### src/rtl/mem_stage_dmem_ctrl_pkg.sv
// Shared types and constants for the MEM-stage data-memory controller.
package mem_stage_dmem_ctrl_pkg;

  typedef enum logic [1:0] {
    IDLE = 2'd0,
    BUSY = 2'd1,
    DONE = 2'd2
  } mem_state_t;

  typedef enum logic [2:0] {
    F3_LB  = 3'b000,
    F3_LH  = 3'b001,
    F3_LW  = 3'b010,
    F3_LBU = 3'b100,
    F3_LHU = 3'b101
  } load_funct3_t;

  typedef enum logic [2:0] {
    F3_SB = 3'b000,
    F3_SH = 3'b001,
    F3_SW = 3'b010
  } store_funct3_t;

  localparam logic [6:0] OPC_LOAD  = 7'b0000011;
  localparam logic [6:0] OPC_STORE = 7'b0100011;

  // Byte accesses never misalign; halves need addr[0]=0; everything else
  // (including unknown funct3, which behaves as a word) needs addr[1:0]=0.
  function automatic logic is_misaligned(input logic       is_store,
                                         input logic [2:0] funct3,
                                         input logic [1:0] offset);
    logic result;
    case (funct3)
      3'b000:  result = 1'b0;
      3'b001:  result = offset[0];
      3'b100:  result = is_store ? (offset != 2'b00) : 1'b0;
      3'b101:  result = is_store ? (offset != 2'b00) : offset[0];
      default: result = (offset != 2'b00);
    endcase
    return result;
  endfunction

endpackage

### src/rtl/mem_stage_dmem_ctrl_if.sv
// Data-cache port between the MEM-stage controller and the cache.
interface mem_stage_dmem_ctrl_if;
  logic        dmem_read;
  logic        dmem_write;
  logic [31:0] dmem_address;
  logic [31:0] dmem_wdata;
  logic [3:0]  dmem_mbe;
  logic        dmem_resp;
  logic [31:0] dmem_rdata;

  modport master (
    output dmem_read, dmem_write, dmem_address, dmem_wdata, dmem_mbe,
    input  dmem_resp, dmem_rdata
  );

  modport slave (
    input  dmem_read, dmem_write, dmem_address, dmem_wdata, dmem_mbe,
    output dmem_resp, dmem_rdata
  );
endinterface

### src/rtl/mem_stage_dmem_ctrl_load_align.sv
// Load formatter: selects byte/half lane from the read word and extends it.
module mem_load_align
  import mem_stage_dmem_ctrl_pkg::*;
(
  input  logic [31:0] rdata,
  input  logic [2:0]  funct3,
  input  logic [1:0]  offset,
  output logic [31:0] result
);

  logic [7:0]  byte_sel;
  logic [15:0] half_sel;

  // Lane selection followed by sign/zero extension by funct3.
  always_comb begin
    case (offset)
      2'd0:    byte_sel = rdata[7:0];
      2'd1:    byte_sel = rdata[15:8];
      2'd2:    byte_sel = rdata[23:16];
      2'd3:    byte_sel = rdata[31:24];
      default: byte_sel = rdata[7:0];
    endcase
    if (offset[1]) begin
      half_sel = rdata[31:16];
    end else begin
      half_sel = rdata[15:0];
    end
    case (funct3)
      F3_LB:   result = {{24{byte_sel[7]}}, byte_sel};
      F3_LBU:  result = {24'h000000, byte_sel};
      F3_LH:   result = {{16{half_sel[15]}}, half_sel};
      F3_LHU:  result = {16'h0000, half_sel};
      default: result = rdata;
    endcase
  end

endmodule

### src/rtl/mem_stage_dmem_ctrl.sv
// MEM-stage data-memory controller: issues one cache transaction per
// load/store, stalls the pipeline until it completes, formats load data.
module mem_stage_dmem_ctrl
  import mem_stage_dmem_ctrl_pkg::*;
#(
  parameter int TIMEOUT = 256
) (
  input  logic                         clk,
  input  logic                         rst,
  input  logic                         mem_valid,
  input  logic [6:0]                   opcode,
  input  logic [2:0]                   funct3,
  input  logic [31:0]                  alu_out,
  input  logic [31:0]                  rs2_out,
  input  logic                         advance,
  mem_stage_dmem_ctrl_if.master        dmem,
  output logic                         mem_stall,
  output logic [31:0]                  load_data,
  output logic                         misaligned,
  output logic                         bus_err
);

  localparam int CW = (TIMEOUT > 1) ? $clog2(TIMEOUT) : 1;

  mem_state_t  state;
  logic [CW-1:0] cnt;
  logic        op_load;
  logic [2:0]  op_funct3;
  logic [1:0]  op_offset;

  logic        is_load;
  logic        is_store;
  logic        mem_op;
  logic        mis;
  logic [31:0] st_wdata;
  logic [3:0]  st_mbe;
  logic [31:0] aligned;

  assign is_load  = (opcode == OPC_LOAD);
  assign is_store = (opcode == OPC_STORE);
  assign mem_op   = mem_valid & (is_load | is_store);
  assign mis      = is_misaligned(is_store, funct3, alu_out[1:0]);

  // Held in DONE so a stalled instruction is never reissued.
  assign mem_stall = ((state == IDLE) & mem_op) | (state == BUSY);

  // Store lane replication and byte-enable generation.
  always_comb begin
    st_wdata = rs2_out;
    st_mbe   = 4'hF;
    case (funct3)
      F3_SB: begin
        st_wdata = {4{rs2_out[7:0]}};
        st_mbe   = 4'b0001 << alu_out[1:0];
      end
      F3_SH: begin
        st_wdata = {2{rs2_out[15:0]}};
        st_mbe   = 4'b0011 << alu_out[1:0];
      end
      default: begin
        st_wdata = rs2_out;
        st_mbe   = 4'hF;
      end
    endcase
  end

  // Formatting uses the attributes captured at request time.
  mem_load_align u_align (
    .rdata  (dmem.dmem_rdata),
    .funct3 (op_funct3),
    .offset (op_offset),
    .result (aligned)
  );

  // Transaction FSM with registered request, result and pulse outputs.
  always_ff @(posedge clk or posedge rst) begin
    if (rst) begin
      state             <= IDLE;
      cnt               <= '0;
      op_load           <= 1'b0;
      op_funct3         <= 3'b000;
      op_offset         <= 2'b00;
      dmem.dmem_read    <= 1'b0;
      dmem.dmem_write   <= 1'b0;
      dmem.dmem_address <= 32'h0000_0000;
      dmem.dmem_wdata   <= 32'h0000_0000;
      dmem.dmem_mbe     <= 4'h0;
      load_data         <= 32'h0000_0000;
      misaligned        <= 1'b0;
      bus_err           <= 1'b0;
    end else begin
      misaligned <= 1'b0;
      bus_err    <= 1'b0;
      case (state)
        IDLE: begin
          if (mem_op && mis) begin
            misaligned <= 1'b1;
            load_data  <= 32'h0000_0000;
            state      <= DONE;
          end else if (mem_op) begin
            dmem.dmem_address <= {alu_out[31:2], 2'b00};
            dmem.dmem_wdata   <= st_wdata;
            dmem.dmem_mbe     <= is_load ? 4'hF : st_mbe;
            dmem.dmem_read    <= is_load;
            dmem.dmem_write   <= is_store;
            op_load           <= is_load;
            op_funct3         <= funct3;
            op_offset         <= alu_out[1:0];
            cnt               <= '0;
            state             <= BUSY;
          end else begin
            state <= IDLE;
          end
        end
        BUSY: begin
          if (dmem.dmem_resp) begin
            dmem.dmem_read  <= 1'b0;
            dmem.dmem_write <= 1'b0;
            if (op_load) begin
              load_data <= aligned;
            end
            state <= DONE;
          end else if ((TIMEOUT != 0) && (cnt == CW'(TIMEOUT - 1))) begin
            dmem.dmem_read  <= 1'b0;
            dmem.dmem_write <= 1'b0;
            load_data       <= 32'h0000_0000;
            bus_err         <= 1'b1;
            state           <= DONE;
          end else begin
            cnt <= cnt + CW'(1);
          end
        end
        DONE: begin
          if (advance) begin
            cnt   <= '0;
            state <= IDLE;
          end
        end
        default: begin
          dmem.dmem_read  <= 1'b0;
          dmem.dmem_write <= 1'b0;
          state           <= IDLE;
        end
      endcase
    end
  end

endmodule

### src/flat_wrapper.sv
// flat-port wrapper written by rule: the top's interface ports become plain ports
module mem_stage_dmem_ctrl_flat import mem_stage_dmem_ctrl_pkg::*;
#(
  parameter int TIMEOUT = 256
)
  (clk, rst, mem_valid, opcode, funct3, alu_out, rs2_out, advance, mem_stall, load_data, misaligned, bus_err, dmem_dmem_read, dmem_dmem_write, dmem_dmem_address, dmem_dmem_wdata, dmem_dmem_mbe, dmem_dmem_resp, dmem_dmem_rdata);
  mem_stage_dmem_ctrl_if dmem_i ();
  input  logic clk;
  input  logic rst;
  input  logic mem_valid;
  input  logic [6:0] opcode;
  input  logic [2:0] funct3;
  input  logic [31:0] alu_out;
  input  logic [31:0] rs2_out;
  input  logic advance;
  output logic mem_stall;
  output logic [31:0] load_data;
  output logic misaligned;
  output logic bus_err;
  output wire logic [$bits(dmem_i.dmem_read)-1:0] dmem_dmem_read;
  output wire logic [$bits(dmem_i.dmem_write)-1:0] dmem_dmem_write;
  output wire logic [$bits(dmem_i.dmem_address)-1:0] dmem_dmem_address;
  output wire logic [$bits(dmem_i.dmem_wdata)-1:0] dmem_dmem_wdata;
  output wire logic [$bits(dmem_i.dmem_mbe)-1:0] dmem_dmem_mbe;
  input wire logic [$bits(dmem_i.dmem_resp)-1:0] dmem_dmem_resp;
  input wire logic [$bits(dmem_i.dmem_rdata)-1:0] dmem_dmem_rdata;
  assign dmem_dmem_read = dmem_i.dmem_read;
  assign dmem_dmem_write = dmem_i.dmem_write;
  assign dmem_dmem_address = dmem_i.dmem_address;
  assign dmem_dmem_wdata = dmem_i.dmem_wdata;
  assign dmem_dmem_mbe = dmem_i.dmem_mbe;
  assign dmem_i.dmem_resp = dmem_dmem_resp;
  assign dmem_i.dmem_rdata = dmem_dmem_rdata;
  mem_stage_dmem_ctrl #(.TIMEOUT(TIMEOUT)) u_core (.clk(clk), .rst(rst), .mem_valid(mem_valid), .opcode(opcode), .funct3(funct3), .alu_out(alu_out), .rs2_out(rs2_out), .advance(advance), .dmem(dmem_i), .mem_stall(mem_stall), .load_data(load_data), .misaligned(misaligned), .bus_err(bus_err));
endmodule
### config.mk
export PLATFORM = asap7
export DESIGN_NAME = mem_stage_dmem_ctrl_flat
export DESIGN_NICKNAME = d
export VERILOG_FILES = /design/src/rtl/mem_stage_dmem_ctrl_pkg.sv /design/src/rtl/mem_stage_dmem_ctrl_if.sv /design/src/rtl/mem_stage_dmem_ctrl_load_align.sv /design/src/rtl/mem_stage_dmem_ctrl.sv /design/src/flat_wrapper.sv
export SDC_FILE = /design/constraint.sdc
export NUM_CORES = 1
export LEC_CHECK = 0
export BUFFER_PORTS_ARGS = -buffer_cell BUFx2_ASAP7_75t_R
export CAP_MARGIN = 10
export CORE_MARGIN = 1.2
export CORE_UTILIZATION = 45
export CORNER = TC
export CTS_CLUSTER_DIAMETER = 10
export DETAILED_ROUTE_END_ITERATION = 6
export PLACE_DENSITY_LB_ADDON = 0.08
export SLEW_MARGIN = 20
export SYNTH_ARGS = -nofsm -noshare
export SYNTH_HDL_FRONTEND = slang
export SYNTH_SLANG_ARGS = --single-unit
### constraint.sdc
# times in ps, capacitances in fF
create_clock -name clk -period 740 [get_ports clk]
set_input_delay 111 -clock clk [delete_from_list [all_inputs] [get_ports clk]]
set_output_delay 111 -clock clk [all_outputs]
set_load 0.5 [all_outputs]
==> run metrics, run 1 <==
status=finished clean; Rows=54; WL M2=between 800 and 900 um; input/output buffers=between 200 and 250; Max Cap Viol=0; class of the most critical setup path=in2reg; total leakage power=around 100 nW; CTS Root Buffer Type=BUFx4; Die ar.=a little under 300 um2; Rel. slew slack=about 26%; Slew Viols, Final=0; startpoint types=primary input; vias per inst=around 6.6; routed length on M4=about 250 um; CP Max Fanout=between 100 and 150; die width=17.2 um; CTS sink count=118; Starting DRT DRC Count=140; Register-to-Register Path Depth=5; Top Layer Used=M5; fin util=between 50% and 60%; type of the tightest min-delay check=in2reg; post-CTS sizing=0; TritonCTS clock tree=done; placed wire-length estimate=1710 um; all-layer global routing usage=a little under a tenth; min-delay src=alu_out[25]; Hold Crit Endpoint=u_core.dmem.dmem_address[25]; I/O Pins=between 200 and 250; largest family of logic cells by synthesized area=compound AO/OA/AOI/OAI gates; Period minus WS final=about 420 ps; first-pass GRT wire length=3600 um; ratio of cells with drive above 1 in the final layout=37.6%; Area contributors post-synth=DFFASRHQNx1, NAND2x1, OA21x2; CP peak stage delay=between 50 and 60 ps; simple-gate area share of the yosys netlist=16.5%; compound-cell area share of the yosys netlist=between 20% and 30%; xor/xnor share of the synthesized area=0%; TritonCTS Buffers=17; Fmax=between 2000 and 2500 MHz; fin crit share=between 50% and 60%; Clock Path Buffers=2; Area Growth Syn to Fin=25.3%; pwr dens=4710 mW/mm2; Synth cell types=31; Adder-Cell Fraction of Synth Area=0%; sequential share of the synthesized area=between 40% and 50%; Worst-path clk slew=around 15 ps; post-CTS setup buffer count=0; worst path cell trace=BUFx2 > AO221x1 > OAI21x1 > NAND3x1 > BUFx10 > OR2x2 > OA21x2; Final Setup Violations=0; top cell type's share of synthesized area=45.3%; WP data required=roughly 800 ps; cell with the most instances after synthesis=INVx1; final std cells w/o fill=1147; antenna violation net count after detailed routing=0; final wirelength=roughly 2300 um; Worst EP arrival=between 400 and 500 ps; DR pass1 iterations=3; n_diodes=0; GRT overflow=0; Post-CTS Hold Fix Bufs=0; Starting Density=about 46%; design area=approximately 120 um2; largest net degree at the start of global routing=roughly 110; wire per inst=roughly 2 um; Core ar.=215 um2; post-synthesis cell area=98.7 um2; most instantiated cells after synthesis=INVx1, DFFASRHQNx1, NAND2x1; clock latency on the worst-skew pair=~80 ps; Worst Tran Pin Value=238 ps; unrepaired setup endpoints after global routing=no; Critical Path Sink Type=flip-flop; M3 Wirelength=1100 um; biggest area consumer among synthesized cells=DFFASRHQNx1; syn_area_per_cell=~0.14 um2; via count=around 7500; dpl cell area=118 um2; fraction of registers with async set/reset=100%; Synth warnings=1; VDD IR max=between 1.5 and 2 mV; Hold Path Depth=2; synthesized instance count=722; number of remaining DRC errors=0; RePlAce Congestion=roughly 0.55; depth of the CTS H-tree=4; Hold Vio Cnt, Final=0; placed instance count=1115; main flop type after synthesis=DFFASRHQNx1; fill cell count=roughly 1300; RR Startpoint=u_core.state[1]; R2R Setup Slk=338 ps; Die Y=about 17 um; Layout Nets=1137; vias in the first global route=between 7000 and 8000; post-synthesis sequential element count=118; Final TNS setup=0 ps; Crit-path slowest cell=BUFx10; FF-to-FF End=u_core.dmem.dmem_wdata[19]; Setup Skew=between 4 and 5 ps
-- cell type report --
type | count | area (um2) | share of cell area, %
flip-flops and latches | 118 | 44.7 | 36.2
well taps | 108 | 3.15 | 2.55
inverters | 139 | 6.11 | 4.94
repair buffers | 217 | 16.1 | 13.0
multi-input cells | 413 | 43.1 | 34.9
tie cells | 120 | 5.25 | 4.25
clock inverters | 9 | 0.758 | 0.613
clock buffers | 23 | 4.43 | 3.58
-- flip-flops by register name, indices dropped and copies added, names as in the netlist --
signal                    flops
u_core.dmem.dmem_wdata       32
u_core.load_data             32
u_core.dmem.dmem_address     30
u_core.cnt                    8
u_core.dmem.dmem_mbe          4
u_core.op_funct3              3
u_core.op_offset              2
u_core.state                  2
u_core.bus_err                1
u_core.dmem.dmem_read         1
u_core.dmem.dmem_write        1
u_core.misaligned             1
u_core.op_load                1
-- critical path: cells and delay by family --
kind	cells	cell delay (ps)
and+or+nand+nor	2	107
buffers and inverters	2	101
AOI/OAI and AO/OA	3	94
-- per-layer routing --
metal / up-vias / global-route usage (%)
M1: 2870 / -
M2: 4067 / 20.1
M3: 473 / 18.1
M4: 134 / 4.17
M5: 0 / 3.63
M6: 0 / 0
M7: - / 0
-- stage by stage --
step	total power [mW]	hold WS, ps	setup slack, ps
finish	0.583	50.9	317
global route	0.603	45.7	315
CTS	0.587	47.9	349
detailed placement	0.376	56.7	274
global placement	0.375	56.3	275
floorplan	0.328	55.0	313
-- worst max-delay path by stage --
stage / start / end / slack [ps] / cells past startpoint
2_1_floorplan: rst / u_core.bus_err / 313 / 1
3_3_place_gp: funct3[0] / u_core.dmem.dmem_wdata[19] / 275 / 7
3_5_place_dp: funct3[0] / u_core.dmem.dmem_wdata[18] / 274 / 7
4_1_cts: u_core.state[0] / mem_stall / 349 / 3
5_1_grt: funct3[0] / u_core.dmem.dmem_wdata[19] / 315 / 7
6_report: funct3[0] / u_core.dmem.dmem_wdata[19] / 317 / 7
-- cell usage in the layout (no fill, tap or decap) --
| cell type | netlist | routed |
|---|---|---|
| AO221x1 | 8 | 8 |
| BUFx3 | 6 | 1 |
| OA211x2 | 36 | 36 |
| INVx3 | 0 | 6 |
| AND3x1 | 11 | 11 |
| AO21x1 | 31 | 31 |
| INVx6 | 0 | 1 |
| NOR2x1 | 13 | 13 |
| NAND2x1 | 88 | 88 |
| AND2x2 | 22 | 22 |
| INVx1 | 139 | 138 |
| AOI22x1 | 8 | 8 |
| OA21x2 | 69 | 69 |
| INVx4 | 0 | 2 |
| BUFx10 | 0 | 21 |
| OR3x1 | 12 | 12 |
| BUFx8 | 0 | 1 |
| AO22x1 | 1 | 1 |
| INVx5 | 0 | 1 |
| AO32x1 | 3 | 3 |
| TIELOx1 | 1 | 2 |
| OAI21x1 | 16 | 16 |
| BUFx6f | 5 | 2 |
| BUFx2 | 36 | 214 |
| TIEHIx1 | 1 | 118 |
| AOI21x1 | 27 | 27 |
| OR2x2 | 13 | 13 |
| DFFASRHQNx1 | 118 | 118 |
| AOI211x1 | 2 | 2 |
| BUFx4 | 0 | 1 |
| AND5x1 | 1 | 1 |
| AND2x4 | 1 | 1 |
| OAI22x1 | 32 | 32 |
| NAND3x1 | 3 | 3 |
| OR5x1 | 1 | 1 |
| AND4x1 | 10 | 10 |
| OR4x1 | 5 | 5 |
-- power by group --
group	internal (mW)	switching, mW	total (mW)
clock	0.128	0.0837	0.212
sequential	0.211	0.0283	0.239
combinational	0.0704	0.0613	0.132
-- kinds of logic (layout without fill, tap and decap cells) --
| kind of cell | Yosys count | count (layout) |
|---|---|---|
| and+or+nand+nor | 180 | 180 |
| buffers and inverters | 189 | 388 |
| other | 2 | 120 |
| DFF | 118 | 118 |
| AOI/OAI and AO/OA | 233 | 233 |
No activity file was read; power rests on OpenSTA's default activity.
==> run 2, diff against run 1 <==
--- a/config.mk
+++ b/config.mk
@@ -5,6 +5,7 @@
 export SDC_FILE = /design/constraint.sdc
 export NUM_CORES = 1
 export LEC_CHECK = 0
+export ABC_AREA = 1
 export BUFFER_PORTS_ARGS = -buffer_cell BUFx2_ASAP7_75t_R
 export CAP_MARGIN = 10
 export CORE_MARGIN = 1.2
==> constraint.sdc (replaced) <==
# times in ps, capacitances in fF
create_clock -name clk -period 410 [get_ports clk]
set_input_delay 61.5 -clock clk [delete_from_list [all_inputs] [get_ports clk]]
set_output_delay 61.5 -clock clk [all_outputs]
set_load 0.5 [all_outputs]
==> run metrics, run 2 <==
RePlAce Congestion=0.528; CP peak stage delay=84 ps; CTS sink count=between 100 and 150; via count=about 8000; depth of the CTS H-tree=4; Slew Viols, Final=0; largest net degree at the start of global routing=53; Multi-input gate area=~56 um2; first-pass GRT wire length=3930 um; Crit-path slowest cell=DFFASRHQNx1; post-synthesis sequential element count=118; most instantiated cells after synthesis=INVx1, DFFASRHQNx1, NAND2x1; worst path cell trace=INVx2 > NOR2x1 > AO21x1 > BUFx2; Fmax=a little under 3000 MHz; vias in the first global route=slightly below 8000; Die ar.=336 um2; WP data required=about 350 ps; DR pass1 iterations=4; Area Growth Syn to Fin=24.9%; Reg area=around 45 um2; Final TNS setup=0 ps; Final Setup Violations=0; most frequent cells in the layout=BUFx2, INVx1, DFFASRHQNx1, TIEHIx1, NAND2x1; post-CTS sizing=0; I/O Pins=~220; synthesized instance count=approximately 830; cell with the most instances after synthesis=INVx1; wire per inst=around 1.8 um; Starting Density=between 40% and 50%; vias per inst=6.11; pwr dens=~5700 mW/mm2; die width=about 18 um; Period minus WS final=between 300 and 400 ps; CTS Root Buffer Type=BUFx4; dpl cell area=around 130 um2; syn_area_per_cell=0.138 um2; GR Util M4=between 3 and 4%; final std cells w/o fill=1316; clock latency on the worst-skew pair=83 ps; Synth warnings=1; unrepaired setup endpoints after global routing=no; GRT busiest layer=M2; Worst-path clk slew=15 ps; fin crit share=a little over four fifths; Rows=between 50 and 60; type of the tightest min-delay check=in2reg; fraction of registers with async set/reset=100%; top cell type's share of synthesized area=around 39%; Rel. slew slack=between 40% and 50%; post-CTS setup buffer count=0; Clock Path Buffers=2; total leakage power=~110 nW; final wirelength=2420 um; post-synthesis cell area=approximately 110 um2; startpoint types=flip-flop; fill cell count=approximately 1400; sequential share of the synthesized area=39.2%; M3 Use GR=16.7%; Hold Vio Cnt, Final=0; Layout Nets=between 1000 and 1500; Critical Path Sink Type=output pin; biggest area consumer among synthesized cells=DFFASRHQNx1; main flop type after synthesis=DFFASRHQNx1; CP Max Fanout=7; Starting DRT DRC Count=about 140; M2 Use GR=around a fifth; largest registers=u_core.dmem.dmem_wdata x32, u_core.load_data x32, u_core.dmem.dmem_address x30; ratio of cells with drive above 1 in the final layout=between 30% and 40%; Max Cap Viol=0; status=finished clean; input/output buffers=213; Worst Tran Pin Value=~180 ps; all-layer global routing usage=8.91%; Area contributors post-synth=DFFASRHQNx1, OAI21x1, NAND2x1; number of remaining DRC errors=0; dpl ws=roughly 54 ps; TritonCTS Buffers=17; VDD IR max=approximately 3.5 mV; commonest non-fill, non-tap cell in the layout=BUFx2; n_diodes=0; Setup Skew=~4.9 ps; Core ar.=between 200 and 250 um2; Post-CTS Hold Fix Bufs=just over 40; design area=between 100 and 150 um2; TritonCTS clock tree=done; class of the most critical setup path=reg2out; WHS=roughly 5.1 ps; antenna violation net count after detailed routing=0; Synth cell types=29; GRT overflow=0; PnR worst setup slack=~63 ps; Die Y=18.3 um; Worst EP arrival=285 ps; placed wire-length estimate=roughly 1900 um; placed instance count=1243
==> run 2: logic make-up (layout without fill, tap and decap cells) <==
kind of cell           count (synthesis)  in the layout  share of synthesized area (%)
AOI/OAI and AO/OA                    234            234                           23.7
other                                  2            120                         0.0767
buffers and inverters                201            457                           11.4
and+or+nand+nor                      271            271                           25.6
DFF                                  118            118                           39.2
==> run 2: cell type report <==
cell class / count / share of cell area [%]
Multi-Input combinational cell: 505 / 39.5
Sequential cell: 118 / 31.4
Timing Repair Buffer: 270 / 14.3
Inverter: 155 / 4.90
Tie cell: 120 / 3.68
Clock buffer: 18 / 2.49
Tap cell: 116 / 2.37
Clock inverter: 14 / 1.32
==> run 2: final timing paths <==
kind,slack (ps),end,cells after the start,start
setup reg to reg,69,u_core.load_data[0],8,u_core.op_funct3[1]
setup / recovery,63,mem_stall,4,u_core.state[1]
min in group asynchronous,6,u_core.load_data[24],2,rst
max in group asynchronous,295,u_core.dmem.dmem_address[27],3,rst
hold / removal,5,u_core.op_funct3[1],3,funct3[1]
hold reg to reg,57,u_core.dmem.dmem_address[25],1,u_core.dmem.dmem_address[25]
==> run 2: stage by stage <==
step	power [mW]	utilization (%)
finish	0.813	57.3
CTS	0.821	57.3
global route	0.843	57.3
global placement	0.441	53.9
floorplan	0.385	-
detailed placement	0.441	53.9
==> run 2: metal layers <==
metal	share of wire, %	wire length, um
M2	38	929
M3	46	1120
M4	9.1	221
M5	6.4	155
M6	0	0
M7	0	0
==> run 2: power by group <==
group | total (mW) | switching (mW) | leakage (nW) | internal, mW
clock | 0.373 | 0.174 | 7.10 | 0.199
combinational | 0.171 | 0.0971 | 85.5 | 0.0738
sequential | 0.269 | 0.0116 | 19.0 | 0.257
==> run 2: worst max-delay path, delay by kind of cell, from the launching register on <==
kind,cells,cell delay [ps]
flip-flops,1,84
buffers and inverters,2,50
AND/OR/NAND/NOR,1,36
AO/OA/AOI/OAI,1,32
